===== config.mk =====
export PLATFORM = asap7
export DESIGN_NAME = sdhc_timeout_unit_flat
export DESIGN_NICKNAME = d
export VERILOG_FILES = /design/src/rtl/sdhc_timeout_unit_if.sv /design/src/rtl/sdhc_timeout_unit.sv /design/src/flat_wrapper.sv
export SDC_FILE = /design/constraint.sdc
export NUM_CORES = 1
export LEC_CHECK = 0
export ABC_AREA = 1
export ABC_CLOCK_PERIOD_IN_PS = 864
export BUFFER_PORTS_ARGS = -buffer_cell BUFx4_ASAP7_75t_R
export CAP_MARGIN = 15
export CORE_UTILIZATION = 50
export CORNER = BC
export DETAILED_ROUTE_END_ITERATION = 8
export PLACE_DENSITY = 0.77
export SYNTH_ARGS = -nofsm -noshare
export SYNTH_HDL_FRONTEND = slang
export SYNTH_SLANG_ARGS = --single-unit

===== constraint.sdc =====
# times in ps, capacitances in fF
create_clock -name clk_i -period 864 [get_ports clk_i]
set_input_delay 172.8 -clock clk_i [delete_from_list [all_inputs] [get_ports clk_i]]
set_output_delay 172.8 -clock clk_i [all_outputs]
set_load 2 [all_outputs]

===== src/rtl/sdhc_timeout_unit_if.sv =====
// Control/status bundle between the SD host core and the timeout unit.
// The host side drives the per-channel controls; the unit reports channel status.
interface sdhc_timeout_unit_if #(
    parameter int NUM_CH = 3
) ();
    logic [NUM_CH-1:0]      start_i;
    logic [NUM_CH-1:0]      stop_i;
    logic [NUM_CH-1:0]      pause_i;
    logic [NUM_CH-1:0][3:0] exp_i;
    logic [NUM_CH-1:0]      clear_i;
    logic [NUM_CH-1:0]      running_o;
    logic [NUM_CH-1:0]      timeout_o;
    logic [NUM_CH-1:0]      timeout_sticky_o;

    modport master (
        output start_i, stop_i, pause_i, exp_i, clear_i,
        input  running_o, timeout_o, timeout_sticky_o
    );

    modport slave (
        input  start_i, stop_i, pause_i, exp_i, clear_i,
        output running_o, timeout_o, timeout_sticky_o
    );
endinterface


===== src/rtl/sdhc_timeout_unit.sv =====
// Multi-channel transaction timeout counter for the SD host controller.
// Each channel counts shared prescaler ticks up to 2**(BASE_EXP+exp) and flags expiry.
module sdhc_timeout_unit #(
    parameter int NUM_CH   = 3,
    parameter int BASE_EXP = 13,
    parameter int MAX_EXP  = 14,
    parameter int PRESCALE = 1
) (
    input  logic                clk_i,
    input  logic                rst_ni,
    sdhc_timeout_unit_if.slave  bus
);
    localparam int CNT_W = BASE_EXP + MAX_EXP + 1;
    localparam int PW    = (PRESCALE > 1) ? $clog2(PRESCALE) : 1;

    typedef enum logic [1:0] {
        S_IDLE    = 2'd0,
        S_RUN     = 2'd1,
        S_PAUSED  = 2'd2,
        S_EXPIRED = 2'd3
    } state_t;

    logic [PW-1:0] r_presc;
    logic          w_tick;

    assign w_tick = (r_presc == PW'(PRESCALE - 1));

    // Free-running and shared; arming a channel never realigns it.
    always_ff @(posedge clk_i or negedge rst_ni) begin
        if (!rst_ni) begin
            r_presc <= '0;
        end else if (w_tick) begin
            r_presc <= '0;
        end else begin
            r_presc <= r_presc + PW'(1);
        end
    end

    for (genvar g = 0; g < NUM_CH; g++) begin : g_ch
        state_t           r_state, w_state_nx;
        logic [CNT_W-1:0] r_cnt, w_cnt_nx, w_cnt_inc, w_target;
        logic [3:0]       r_thr, w_thr_nx, w_exp_clamp;
        logic             r_to, w_to_nx;
        logic             r_sticky, w_sticky_nx;
        logic             w_expire;

        assign w_exp_clamp = (bus.exp_i[g] > 4'(MAX_EXP)) ? 4'(MAX_EXP) : bus.exp_i[g];
        assign w_cnt_inc   = r_cnt + CNT_W'(1);
        assign w_target    = CNT_W'(1) << (BASE_EXP + int'(r_thr));
        assign w_expire    = (r_state == S_RUN) && w_tick && (w_cnt_inc == w_target);

        always_ff @(posedge clk_i or negedge rst_ni) begin
            if (!rst_ni) begin
                r_state  <= S_IDLE;
                r_cnt    <= '0;
                r_thr    <= '0;
                r_to     <= 1'b0;
                r_sticky <= 1'b0;
            end else begin
                r_state  <= w_state_nx;
                r_cnt    <= w_cnt_nx;
                r_thr    <= w_thr_nx;
                r_to     <= w_to_nx;
                r_sticky <= w_sticky_nx;
            end
        end

        // A RUN-state tick still counts on the cycle pause rises, and PAUSED
        // stays frozen on the release cycle, so the delay equals the pause length.
        always_comb begin
            w_state_nx  = r_state;
            w_cnt_nx    = r_cnt;
            w_thr_nx    = r_thr;
            w_to_nx     = 1'b0;
            w_sticky_nx = r_sticky & ~bus.clear_i[g];
            if (bus.start_i[g]) begin
                w_cnt_nx   = '0;
                w_thr_nx   = w_exp_clamp;
                w_state_nx = bus.pause_i[g] ? S_PAUSED : S_RUN;
            end else if (bus.stop_i[g]) begin
                w_state_nx = S_IDLE;
            end else begin
                case (r_state)
                    S_RUN: begin
                        if (w_tick) begin
                            w_cnt_nx = w_cnt_inc;
                        end
                        if (w_expire) begin
                            w_state_nx  = S_EXPIRED;
                            w_to_nx     = 1'b1;
                            w_sticky_nx = 1'b1;
                        end else if (bus.pause_i[g]) begin
                            w_state_nx = S_PAUSED;
                        end
                    end
                    S_PAUSED: begin
                        if (!bus.pause_i[g]) begin
                            w_state_nx = S_RUN;
                        end
                    end
                    default: begin
                    end
                endcase
            end
        end

        assign bus.running_o[g]        = (r_state == S_RUN) || (r_state == S_PAUSED);
        assign bus.timeout_o[g]        = r_to;
        assign bus.timeout_sticky_o[g] = r_sticky;
    end
endmodule

===== src/flat_wrapper.sv =====
// flat-port wrapper written by rule: the top's interface ports become plain ports
module sdhc_timeout_unit_flat 
#(
    parameter int NUM_CH   = 3,
    parameter int BASE_EXP = 13,
    parameter int MAX_EXP  = 14,
    parameter int PRESCALE = 1
)
  (clk_i, rst_ni, bus_start_i, bus_stop_i, bus_pause_i, bus_exp_i, bus_clear_i, bus_running_o, bus_timeout_o, bus_timeout_sticky_o);
  sdhc_timeout_unit_if #(.NUM_CH(NUM_CH)) bus_i ();
  input  logic clk_i;
  input  logic rst_ni;
  input wire logic [$bits(bus_i.start_i)-1:0] bus_start_i;
  input wire logic [$bits(bus_i.stop_i)-1:0] bus_stop_i;
  input wire logic [$bits(bus_i.pause_i)-1:0] bus_pause_i;
  input wire logic [$bits(bus_i.exp_i)-1:0] bus_exp_i;
  input wire logic [$bits(bus_i.clear_i)-1:0] bus_clear_i;
  output wire logic [$bits(bus_i.running_o)-1:0] bus_running_o;
  output wire logic [$bits(bus_i.timeout_o)-1:0] bus_timeout_o;
  output wire logic [$bits(bus_i.timeout_sticky_o)-1:0] bus_timeout_sticky_o;
  assign bus_i.start_i = bus_start_i;
  assign bus_i.stop_i = bus_stop_i;
  assign bus_i.pause_i = bus_pause_i;
  assign bus_i.exp_i = bus_exp_i;
  assign bus_i.clear_i = bus_clear_i;
  assign bus_running_o = bus_i.running_o;
  assign bus_timeout_o = bus_i.timeout_o;
  assign bus_timeout_sticky_o = bus_i.timeout_sticky_o;
  sdhc_timeout_unit #(.NUM_CH(NUM_CH), .BASE_EXP(BASE_EXP), .MAX_EXP(MAX_EXP), .PRESCALE(PRESCALE)) u_core (.clk_i(clk_i), .rst_ni(rst_ni), .bus(bus_i));
endmodule

# ---- Word level (Yosys, flattened, before mapping)
# Cells that the tools add are included.
dict set report totals {
  input_bits 26
  reg_bits 109
  elab_cells 139
  output_inout_bits 9
}
dict set report op_classes {
  add_sub_neg 7
  magnitude_cmp 3
  shift 3
  bitwise 7
  n_reduce_logical 21
  eq_ne 21
  mux 61
}
# operator count
set ops {}
lappend ops {{$mux 28} 12}
lappend ops {{$shl 1x32->28 const A} 3}
lappend ops {{$add 28x1->28 const B} 3}
lappend ops {{$eq 28x28->1} 3}
lappend ops {{$mux 2} 18}
lappend ops {{$mux 1} 25}
lappend ops {{$reduce_and 3->1} 6}
lappend ops {{$add 4x4->5 const A} 3}
lappend ops {{$ne 5x4->1 const B} 3}
lappend ops {{$gt 4x4->1 const B} 3}
lappend ops {{$mux 4} 3}
lappend ops {{$ne 2x2->1 const B} 6}
lappend ops {{$ne 4x4->1 const B} 3}
lappend ops {{$pmux 2 s2} 3}
lappend ops {{$reduce_bool 4->1} 3}
lappend ops {{$eq 2x1->1 const B} 3}
lappend ops {{$eq 2x2->1 const B} 3}
lappend ops {{$logic_and 1x1->1} 6}
lappend ops {{$reduce_bool 2->1} 3}
lappend ops {{$not 1->1} 4}
lappend ops {{$and 1x1->1} 3}
lappend ops {{$logic_or 1x1->1} 3}
lappend ops {{$add 1x1->1 const B} 1}

# ---- Longest topological paths before layout
# Gate-level depths: netlist of the first run.
dict set report depth {
  depth_word 8
  depth_mapped 16
}

# ---- Least setup slack after synthesis of the first run
# Ideal clock, no wire load.
dict set report synth_timing {
  path_kind {input port to flip-flop}
  startpoint {input bus_stop_i[2]}
  endpoint {register u_core.g_ch[2].r_cnt[0]}
  required_ps 858.5
  t_arrival_ps 289.4
  path_stages 7
  path_slack_ps 569.0
  setup_time_ps 5.5
  cell_sequence {INVx1 > AND3x1 > NOR2x1 > BUFx2 > INVx1 > NOR2x1 > AO21x1}
}
dict set report synth_between {
  elab_chain_len 2
}
# item line_no
set synth_rtl {}
lappend synth_rtl {{start, declared} flat_wrapper.sv:14} ;# input wire logic [$bits(bus_i.stop_i)-1:0] bus_stop_i;
lappend synth_rtl {{$ne 2x2->1 (no line)} --}
lappend synth_rtl {{$reduce_and 3->1 (no line)} --}
lappend synth_rtl {{end signal, assigned} sdhc_timeout_unit.sv:61} ;# r_cnt <= w_cnt_nx;
lappend synth_rtl {{end, declared} sdhc_timeout_unit.sv:41} ;# logic [CNT_W-1:0] r_cnt, w_cnt_nx, w_cnt_inc, w_target;
# No other way between the ends.
# A chain may end at the register's enable or synchronous reset.

# ---- Worst setup path in the final report of the first run
dict set report layout_timing {
  startpoint {register u_core.g_ch[1].r_state[1]}
  endpoint {output bus_running_o[1]}
}
dict set report layout_between {
  elab_chain_len 2
  elab_cells_between_ends 3
}
# item line_no
set layout_rtl {}
lappend layout_rtl {{start, declared} sdhc_timeout_unit.sv:40} ;# state_t r_state, w_state_nx;
lappend layout_rtl {{start signal, assigned} sdhc_timeout_unit.sv:60} ;# r_state <= w_state_nx;
lappend layout_rtl {{$eq 2x1->1 / $eq 2x2->1 (equally long branches)} sdhc_timeout_unit.sv:107} ;# assign bus.running_o[g] = (r_state == S_RUN) || (r_state == S_PAUSED);
lappend layout_rtl {{$logic_or 1x1->1 *} sdhc_timeout_unit.sv:107}
lappend layout_rtl {{end, declared} flat_wrapper.sv:18} ;# output wire logic [$bits(bus_i.running_o)-1:0] bus_running_o;
# Mark *: on every way between the ends. The rest lies on a longest branch, timed or not.

==> results of run 1 <==
==> worst min path at each step <==
stage | endpoint | slack (ps) | cells past startpoint
2_1_floorplan | u_core.g_ch[2].r_sticky | 37 | 1
3_3_place_gp | u_core.g_ch[2].r_sticky | 38 | 1
5_1_grt | u_core.g_ch[2].r_sticky | 41 | 1
3_5_place_dp | u_core.g_ch[2].r_sticky | 39 | 1
4_1_cts | u_core.g_ch[2].r_sticky | 39 | 1
6_report | u_core.g_ch[2].r_sticky | 39 | 1
==> kinds of logic after synthesis <==
group           share of synthesized area [%]
buf+inv                                  8.26
simple gates                             39.4
flops                                    28.0
other cells                            0.0299
compound gates                           19.3
xor+xnor                                 5.08
==> worst register-to-register path, stage by stage, from the launching register on <==
cell,delay (ps)
DFFASRHQNx1,63
NOR2x2,23
NAND2x2,21
NOR2x1,26
NAND2x2,32
NOR2x2,15
NAND2x1,16
XOR2x2,31
XOR2x1,21
NOR2x1,13
INVx1,10
NOR3x1,16
AOI21x1,11
AOI21x1,11
==> registers in the layout (all words and copies together), names as in the netlist <==
signal	count
u_core.g_ch.r_state	6
u_core.g_ch.r_thr	12
u_core.g_ch.r_sticky	3
u_core.g_ch.r_cnt	84
u_core.g_ch.r_to	3
==> report_power, final <==
group / internal, mW / switching [mW]
logic: 0.0325 / 0.0567
registers: 0.114 / 0.00672
clock network: 0.0430 / 0.0703
total: 0.189 / 0.134
==> per-stage QoR <==
step / total power [mW] / cells / setup slack [ps]
after floorplan: 0.197 / 1340 / 569
after global placement: 0.212 / 1470 / 513
after detailed placement: 0.213 / 1470 / 513
after CTS: 0.325 / 1486 / 479
after global routing: 0.335 / 1486 / 471
final: 0.323 / 1486 / 479
==> final cells by class <==
type                    instances  area [um2]  area share (%)
flip-flops and latches        108        40.9            25.9
inverters                     223        9.80            6.20
clock inverters                 5       0.714           0.452
clock buffers                  11        1.33           0.840
tie cells                     108        4.72            2.99
well taps                     126        3.67            2.33
repair buffers                 34        3.47            2.20
multi-input cells             871        93.4            59.1
==> placed cells by master (no fill, tap or decap), drive strengths merged, types with 32 or more instances in the layout <==
master / count
NOR2: 238
INV: 227
NAND2: 172
DFFASRHQN: 108
TIEHI: 108
AOI21: 58
AO32: 58
OAI21: 56
AND3: 49
BUF: 45
AND2: 41
NAND3: 36
NOR3: 32
==> routing by layer <==
| layer | global-route usage, % | vias to the layer above | part of all wire (%) |
|---|---|---|---|
| M7 | 0 | - | 0 |
| M6 | 0 | 0 | 0 |
| M5 | 1.63 | 0 | 1.5 |
| M4 | 1.81 | 44 | 8.2 |
| M3 | 20.7 | 523 | 52 |
| M2 | 22.8 | 5779 | 38 |
| M1 | - | 4115 | - |
==> results_dict.tcl, run 1 <==
set metrics [dict create \
    status "completed" \
    setup_viol 0 \
    ys_ff_latch 108 \
    skew_ps 6.36 \
    routed_wl_mm 2.83 \
    wl_per_cell_um 1.90 \
    synth_common_cells "NOR2x1 (225), INVx1 (220), NAND2x1 (161)" \
    first_pass_iters 6 \
    wirelength_m2_mm 1.08 \
    yosys.area.top_type_share_pct 28.0 \
    required_ps 691 \
    grt_pass1_wl_mm 4.60 \
    path_depth 5 \
    htree_levels 3 \
    cp-startpoint "u_core.g_ch[1].r_state[1]" \
    avgSynthCellArea_um2 0.119 \
    crit_chain "INVx1 > NOR2x1 > INVx1 > NAND2x1 > BUFx4" \
    endpoint_kind "primary output" \
    r2r_setup_slack_ps 541 \
    dpl.hpwl_mm 2.25 \
    ios 35 \
    dieArea_um2 365 \
    r2r-end "u_core.g_ch[0].r_state[0]" \
    relSlewSlack_pct 25.9 \
    worstHoldPathType "reg2reg" \
    final_nets 1381 \
    core_area_um2 290 \
    synthCells 1233 \
    cts.clk_slew.worst_paths_ps 26 \
    worst_slew_pin_slew_ps 237 \
    async_flop_share_pct 100 \
    gp_congestion 0.601 \
    remaining_drc_errors 0 \
    wl_m4_um 233 \
    yosysTopAreaCell "DFFASRHQNx1" \
    worst_path_largest_cell_delay_ps 50 \
    vias 10500 \
    fmax_mhz 2600 \
    vias_per_cell 7.04 \
    cap_violations 0 \
    drt_iter0_drc 257 \
    synth_area_leaders "DFFASRHQNx1 (28%), NOR2x1 (13%), NAND2x1 (9.6%)" \
    drtAntennaViolNets 0 \
    peakVddDrop_mv 0.944 \
    cts_tree "done" \
    grt_pass1_vias 9590 \
    r2r_start "u_core.g_ch[0].r_cnt[0]" \
    hold_viol 0 \
    crit_fanout 13 \
    holdBufCountCts 0 \
    gr-total-overflow 0 \
    grt_max_degree 109 \
    numCtsBuffers 9 \
    arrival_ps 212 \
    io_buffers 34 \
    crit_slowest_cell "DFFASRHQNx1" \
    min_period_over_period_pct 44.5 \
    slew_viol_final 0 \
    critical_path.most_common_cell "INVx1" \
    n_fill_cell 1628 \
    wl_m3_mm 1.47 \
    criticalPathCategory "reg2out" \
    start_kind "flop" \
    drive_above_1_share_pct 13.4 \
    synth-seq-area-share_pct 28.0 \
    cts_setup_buffers 0 \
    die_width_um 19.1 \
    crit_end "bus_running_o[1]" \
    synth.most_common_cell "NOR2x1" \
    cp.buffers_inverters 3 \
    grt.total_usage_pct 9.69 \
    powerDensity_nw_per_um2 2050 \
    postPlaceCellArea_um2 156 \
    period_minus_slack_ps 385 \
    r2r_cells 13 \
    ys.flop_type "DFFASRHQNx1" \
    timing.hold.ws_ps 38.9 \
    fin_area_um2 158 \
    start_util_pct 50.5 \
    ys_types 34 \
    antenna_cells 0 \
    yosys_warnings 1 \
    utilization_pct 54.4 \
    min_from "u_core.g_ch[2].r_sticky" \
    die_y_um 19.1 \
    cts_sinks 108 \
    fin_tns_setup_ps 0 \
    area_delta_synth_final_pct 7.89 \
    cts_resized 0 \
    worstSkewPairLatency_ps 55 \
    crit_family "buffers and inverters" \
    synth_area_um2 146 \
    rows 63 \
    leakagePower_nw 81.7 \
    clockBufferDepth 2 \
    root_buffer "BUFx4" \
    rsz0062_at_grt "false" \
]
Note: power is estimated with default switching activity, not from simulation.
==> run 2, diff against run 1 <==
ABC_CLOCK_PERIOD_IN_PS = 360   (was 864)
clock period = 360 ps   (was 864 ps; I/O delays follow)
==> run 2 against run 1 <==
Compared with the run above: critical path depth rose by 9; largest cell class unchanged; count of clock-buffer cells in the layout did not move; non-clock buffer count rose by 2; flip-flop and latch count did not move; largest power group unchanged; total power rose by 130%; highest routed layer unchanged; setup slack got worse by 430 ps; hold slack got worse by 14 ps; via count rose by 0.72%; register-to-register slack got worse by 490 ps; global-route usage fell by 0.41 points; die area did not move; first-iteration DRC count fell by 44%.
==> results_dict.tcl, run 2 (synthesis gave the netlist of run 1 again) <==
set metrics [dict create \
    status "completed" \
    htree_levels 3 \
    worstHoldPathType "in2async" \
    rows 63 \
    period_minus_slack_ps 311 \
    start_kind "flop" \
    clockBufferDepth 2 \
    worstSkewPairLatency_ps 52 \
    final_nets 1383 \
    remaining_drc_errors 0 \
    largest_reg_flops 84 \
    cts_tree "done" \
    final_cell_mix "NOR2x1 (225), INVx1 (220), NAND2x1 (161), DFFASRHQNx1 (108), TIEHIx1 (108)" \
    slew_viol_final 0 \
    relSlewSlack_pct 57.0 \
    criticalPathCategory "reg2reg" \
    area_delta_synth_final_pct 7.82 \
    grt_pass1_wl_mm 4.47 \
    wl_m3_mm 1.37 \
    dp_slack_ps 55.8 \
    gr-total-overflow 0 \
    root_buffer "BUFx4" \
    wl_m4_um 227 \
    worst_slew_pin_slew_ps 138 \
    setup_ws_ps 48.5 \
    ios 35 \
    powerDensity_nw_per_um2 4810 \
    die_y_um 19.1 \
    drtAntennaViolNets 0 \
    postPlaceCellArea_um2 156 \
    timing.hold.ws_ps 25.1 \
    vias 10500 \
    n_fill_cell 1571 \
    numCtsBuffers 9 \
    peakVddDrop_mv 2.04 \
    hold_viol 0 \
    total_power_mw 0.759 \
    drt_iter0_drc 145 \
    top_register "u_core.g_ch.r_cnt" \
    min_period_over_period_pct 86.5 \
    leakagePower_nw 81.8 \
    start_util_pct 50.5 \
    skew_ps 4.54 \
    cts_setup_buffers 0 \
    dieArea_um2 365 \
    cap_violations 0 \
    cts_sinks 108 \
    dpl.hpwl_mm 2.19 \
    crit_fanout 8 \
    grt_pass1_vias 9545 \
    drive_above_1_share_pct 13.4 \
    fin_tns_setup_ps 0 \
    endpoint_kind "flop" \
    fmax_mhz 3210 \
    cts_resized 0 \
    vias_per_cell 7.09 \
    arrival_ps 350 \
    setup_viol 0 \
    holdBufCountCts 0 \
    cts.clk_slew.worst_paths_ps 23 \
    fin_area_um2 158 \
    first_pass_iters 4 \
    grt_max_degree 84 \
    reg_top3 "u_core.g_ch.r_cnt (84), u_core.g_ch.r_thr (12), u_core.g_ch.r_state (6)" \
    core_area_um2 290 \
    mostFrequentLayoutCell "NOR2x1" \
    routed_wl_mm 2.72 \
    required_ps 398 \
    die_width_um 19.1 \
    rsz0062_at_grt "false" \
    antenna_cells 0 \
    wirelength_m2_mm 1.08 \
    gp_congestion 0.597 \
    grt.total_usage_pct 9.28 \
    wl_per_cell_um 1.83 \
    io_buffers 34 \
]
==> run 2: cell types whose count changed in the layout (fill, tap and decap cells not counted) <==
cell / delta
BUFx6f: +1
CKINVDCx6p67: -1
BUFx3: +1
==> run 2: cell type report <==
type,count,area (um2),share of cell area [%]
clock buffers,11,1.33,0.840
clock inverters,4,0.365,0.231
inverters,223,9.80,6.21
multi-input cells,871,93.4,59.1
flip-flops and latches,108,40.9,25.9
well taps,126,3.67,2.33
tie cells,108,4.72,2.99
repair buffers,36,3.70,2.35
==> run 2: path summary, 6_finish.rpt <==
path | from | to | slack (ps) | cells after the start
setup / recovery | u_core.g_ch[1].r_cnt[0] | u_core.g_ch[1].r_state[0] | 49 | 14
hold / removal | rst_ni | u_core.g_ch[1].r_to | 25 | 1
setup reg to reg | u_core.g_ch[1].r_cnt[0] | u_core.g_ch[1].r_state[0] | 49 | 14
hold reg to reg | u_core.g_ch[2].r_sticky | u_core.g_ch[2].r_sticky | 39 | 1
max in group asynchronous | rst_ni | u_core.g_ch[0].r_cnt[23] | 252 | 2
min in group clk_i | bus_clear_i[2] | u_core.g_ch[2].r_sticky | 27 | 2
==> run 2: metrics by stage <==
stage	utilization [%]	std cells
3_5_place_dp	53.8	1472
6_report	54.4	1487
2_1_floorplan	-	1340
5_1_grt	54.4	1487
3_3_place_gp	53.8	1472
4_1_cts	54.4	1487
==> run 2: report_power, final <==
| part | internal [mW] | switching [mW] |
|---|---|---|
| clock network | 0.0994 | 0.155 |
| logic | 0.0791 | 0.138 |
| registers | 0.273 | 0.0150 |
| total | 0.452 | 0.308 |
==> run 2: critical path: stages (launching register included) <==
cell         delay, ps
DFFASRHQNx1         60
NOR2x2              21
NAND2x2             25
NOR2x1              21
NAND2x2             27
INVx1               23
NOR2x1              15
NOR2x1              12
NAND2x1             13
NOR2x1              15
NAND3x1             12
NOR2x1              11
NAND3x1             17
AOI21x1             10
AOI21x1              9
==> run 2: layer usage <==
metal / global-route usage (%) / vias up / part of all wire (%)
M7: 0 / - / 0
M6: 0 / 0 / 0
M5: 1.63 / 0 / 1.6
M4: 1.63 / 50 / 8.3
M3: 19.1 / 543 / 50
M2: 22.8 / 5824 / 40
M1: - / 4119 / -
==> run 3, diff against run 2 <==
CORE_UTILIZATION = 35   (was 50)
PLACE_DENSITY = 0.6   (was 0.77)
==> run 3 against run 2 <==
Compared with the run above: global-route usage is 1.9 points lower; largest power group unchanged; non-clock buffer count is 3 higher; flip-flop and latch count is the same; count of clock-buffer cells in the layout did not move; sequential power about the same; final area up 0.85%; via count fell by 1.2%; setup slack better by 2.2 ps; critical path type unchanged; clock power grew 9.1%; critical endpoint is now u_core.g_ch[2].r_state[0]; fmax increased by 0.70%; register-to-register slack better by 2 ps.
==> results_dict.tcl, run 3 (synthesis gave the netlist of run 1 again) <==
set metrics [dict create \
    gp_congestion 0.567 \
    min_period_over_period_pct 85.9 \
    rows 75 \
    antenna_cells 0 \
    crit_family "simple AND/OR/NAND/NOR gates" \
    critical_path.most_common_cell "NOR2x1" \
    crit_chain "NOR2x2 > NAND2x2 > NOR2x2 > NAND2x2 > NOR2x1 > INVx1 > AND3x1 > NOR2x1 > NAND3x1 > NOR2x1 > NAND2x1 > AOI21x1 > AOI21x1" \
    peakVddDrop_mv 1.72 \
    start_kind "flop" \
    criticalPathCategory "reg2reg" \
    first_pass_iters 5 \
    remaining_drc_errors 0 \
    required_ps 401 \
    ios 35 \
    final_nets 1386 \
    arrival_ps 350 \
    root_buffer "BUFx4" \
    wl_per_cell_um 1.98 \
    start_util_pct 35.4 \
    hold_viol 0 \
    dieArea_um2 504 \
    reg_top3 "u_core.g_ch.r_cnt (84), u_core.g_ch.r_thr (12), u_core.g_ch.r_state (6)" \
    top_register "u_core.g_ch.r_cnt" \
    grt.total_usage_pct 7.42 \
    r2r_cells 13 \
    period_minus_slack_ps 309 \
    numCtsBuffers 9 \
    drtAntennaViolNets 0 \
    skew_ps 4.38 \
    cts_setup_buffers 0 \
    worstSkewPairLatency_ps 55 \
    seq_area_um2 40.9 \
    setup_viol 0 \
    die_y_um 22.5 \
    largest_reg_flops 84 \
    drt_iter0_drc 248 \
    rsz0062_at_grt "false" \
    powerDensity_nw_per_um2 4920 \
    cts_tree "done" \
    gr-total-overflow 0 \
    final_cell_mix "NOR2x1 (225), INVx1 (220), NAND2x1 (161), DFFASRHQNx1 (108), TIEHIx1 (108)" \
    r2r_setup_slack_ps 51 \
    setup_ws_ps 50.7 \
    cap_violations 0 \
    slew_viol_final 0 \
    clockBufferDepth 2 \
    core_area_um2 413 \
    endpoint_kind "flop" \
    fin_tns_setup_ps 0 \
    vias 10400 \
    grt_pass1_vias 9694 \
    vias_per_cell 6.87 \
    htree_levels 3 \
    fmax_mhz 3230 \
    multi_input_area_um2 93.4 \
    status "completed" \
    cts.clk_slew.worst_paths_ps 23 \
    area_delta_synth_final_pct 8.73 \
    mostFrequentLayoutCell "NOR2x1" \
    crit_slowest_cell "DFFASRHQNx1" \
    crit_fanout 10 \
    relSlewSlack_pct 64.2 \
    die_width_um 22.5 \
    leakagePower_nw 82.2 \
    grt_max_degree 64 \
    n_fill_cell 2104 \
    io_buffers 34 \
    dpl.hpwl_mm 2.39 \
    drive_above_1_share_pct 13.7 \
    cts_resized 0 \
    routed_wl_mm 2.99 \
    r2r-end "u_core.g_ch[2].r_state[0]" \
    worst_slew_pin_slew_ps 114 \
    grt_pass1_wl_mm 4.85 \
    worst_path_largest_cell_delay_ps 58 \
    dp_slack_ps 55.7 \
    r2r_start "u_core.g_ch[2].r_cnt[0]" \
    holdBufCountCts 0 \
    cp.buffers_inverters 1 \
    worstHoldPathType "in2async" \
    cts_sinks 108 \
]
[run 3: cell count changes in the layout (fill, tap and decap cells not counted), sizes merged]
| cell | previous run | this run |
|---|---|---|
| BUF | 47 | 50 |
| CKINVDC | 0 | 1 |
[run 3: worst max-delay path by stage]
stage | from | endpoint | slack (ps) | depth (start not counted)
after floorplan | u_core.g_ch[2].r_cnt[0] | u_core.g_ch[2].r_state[0] | 79 | 13
after detailed placement | u_core.g_ch[1].r_cnt[0] | u_core.g_ch[1].r_state[0] | 56 | 14
after CTS | u_core.g_ch[1].r_cnt[0] | u_core.g_ch[1].r_state[0] | 54 | 14
after global routing | u_core.g_ch[1].r_cnt[0] | u_core.g_ch[1].r_state[0] | 37 | 14
after global placement | u_core.g_ch[1].r_cnt[0] | u_core.g_ch[1].r_state[0] | 58 | 14
final | u_core.g_ch[2].r_cnt[0] | u_core.g_ch[2].r_state[0] | 51 | 13
[run 3: power breakdown]
part / total, mW / internal, mW / switching [mW]
Sequential: 0.289 / 0.273 / 0.0152
Combinational: 0.219 / 0.0796 / 0.139
Clock: 0.277 / 0.108 / 0.168
Total: 0.784 / 0.461 / 0.323
[run 3: metal layers]
metal	wire (um)	up-vias	part of all wire, %	track usage (%)
M1	-	4126	-	-
M2	1290	5848	43	18.2
M3	1460	408	49	14.9
M4	198	28	6.6	1.49
M5	40	0	1.3	1.55
M6	0	0	0	0
M7	0	-	0	0
[run 3: worst reg2reg max path, stage by stage, from the launching register on]
cell and delay [ps]:
DFFASRHQNx1 58, NOR2x2 23, NAND2x2 27, NOR2x2 30, NAND2x2 37, NOR2x1 19, INVx1 14, AND3x1 25
NOR2x1 13, NAND3x1 11, NOR2x1 11, NAND2x1 11, AOI21x1 9, AOI21x1 9
[run 3: area by class of cell]
cell class                      count  area share [%]
Clock inverter                      5           0.430
Timing Repair Buffer               39            2.49
Tap cell                          150            2.75
Inverter                          223            6.15
Clock buffer                       11           0.870
Multi-Input combinational cell    871            58.6
Sequential cell                   108            25.7
Tie cell                          108            2.97
[run 3: through the flow]
stage	hold slack [ps]	cell area (um2)	cells	total power [mW]	utilization [%]
floorplan	36.9	151	1340	0.473	-
global placement	38.4	157	1499	0.516	38.0
global route	18.7	159	1515	0.821	38.5
finish	23.9	159	1515	0.784	38.5
CTS	19.7	159	1515	0.794	38.5
detailed placement	38.7	157	1499	0.517	38.0
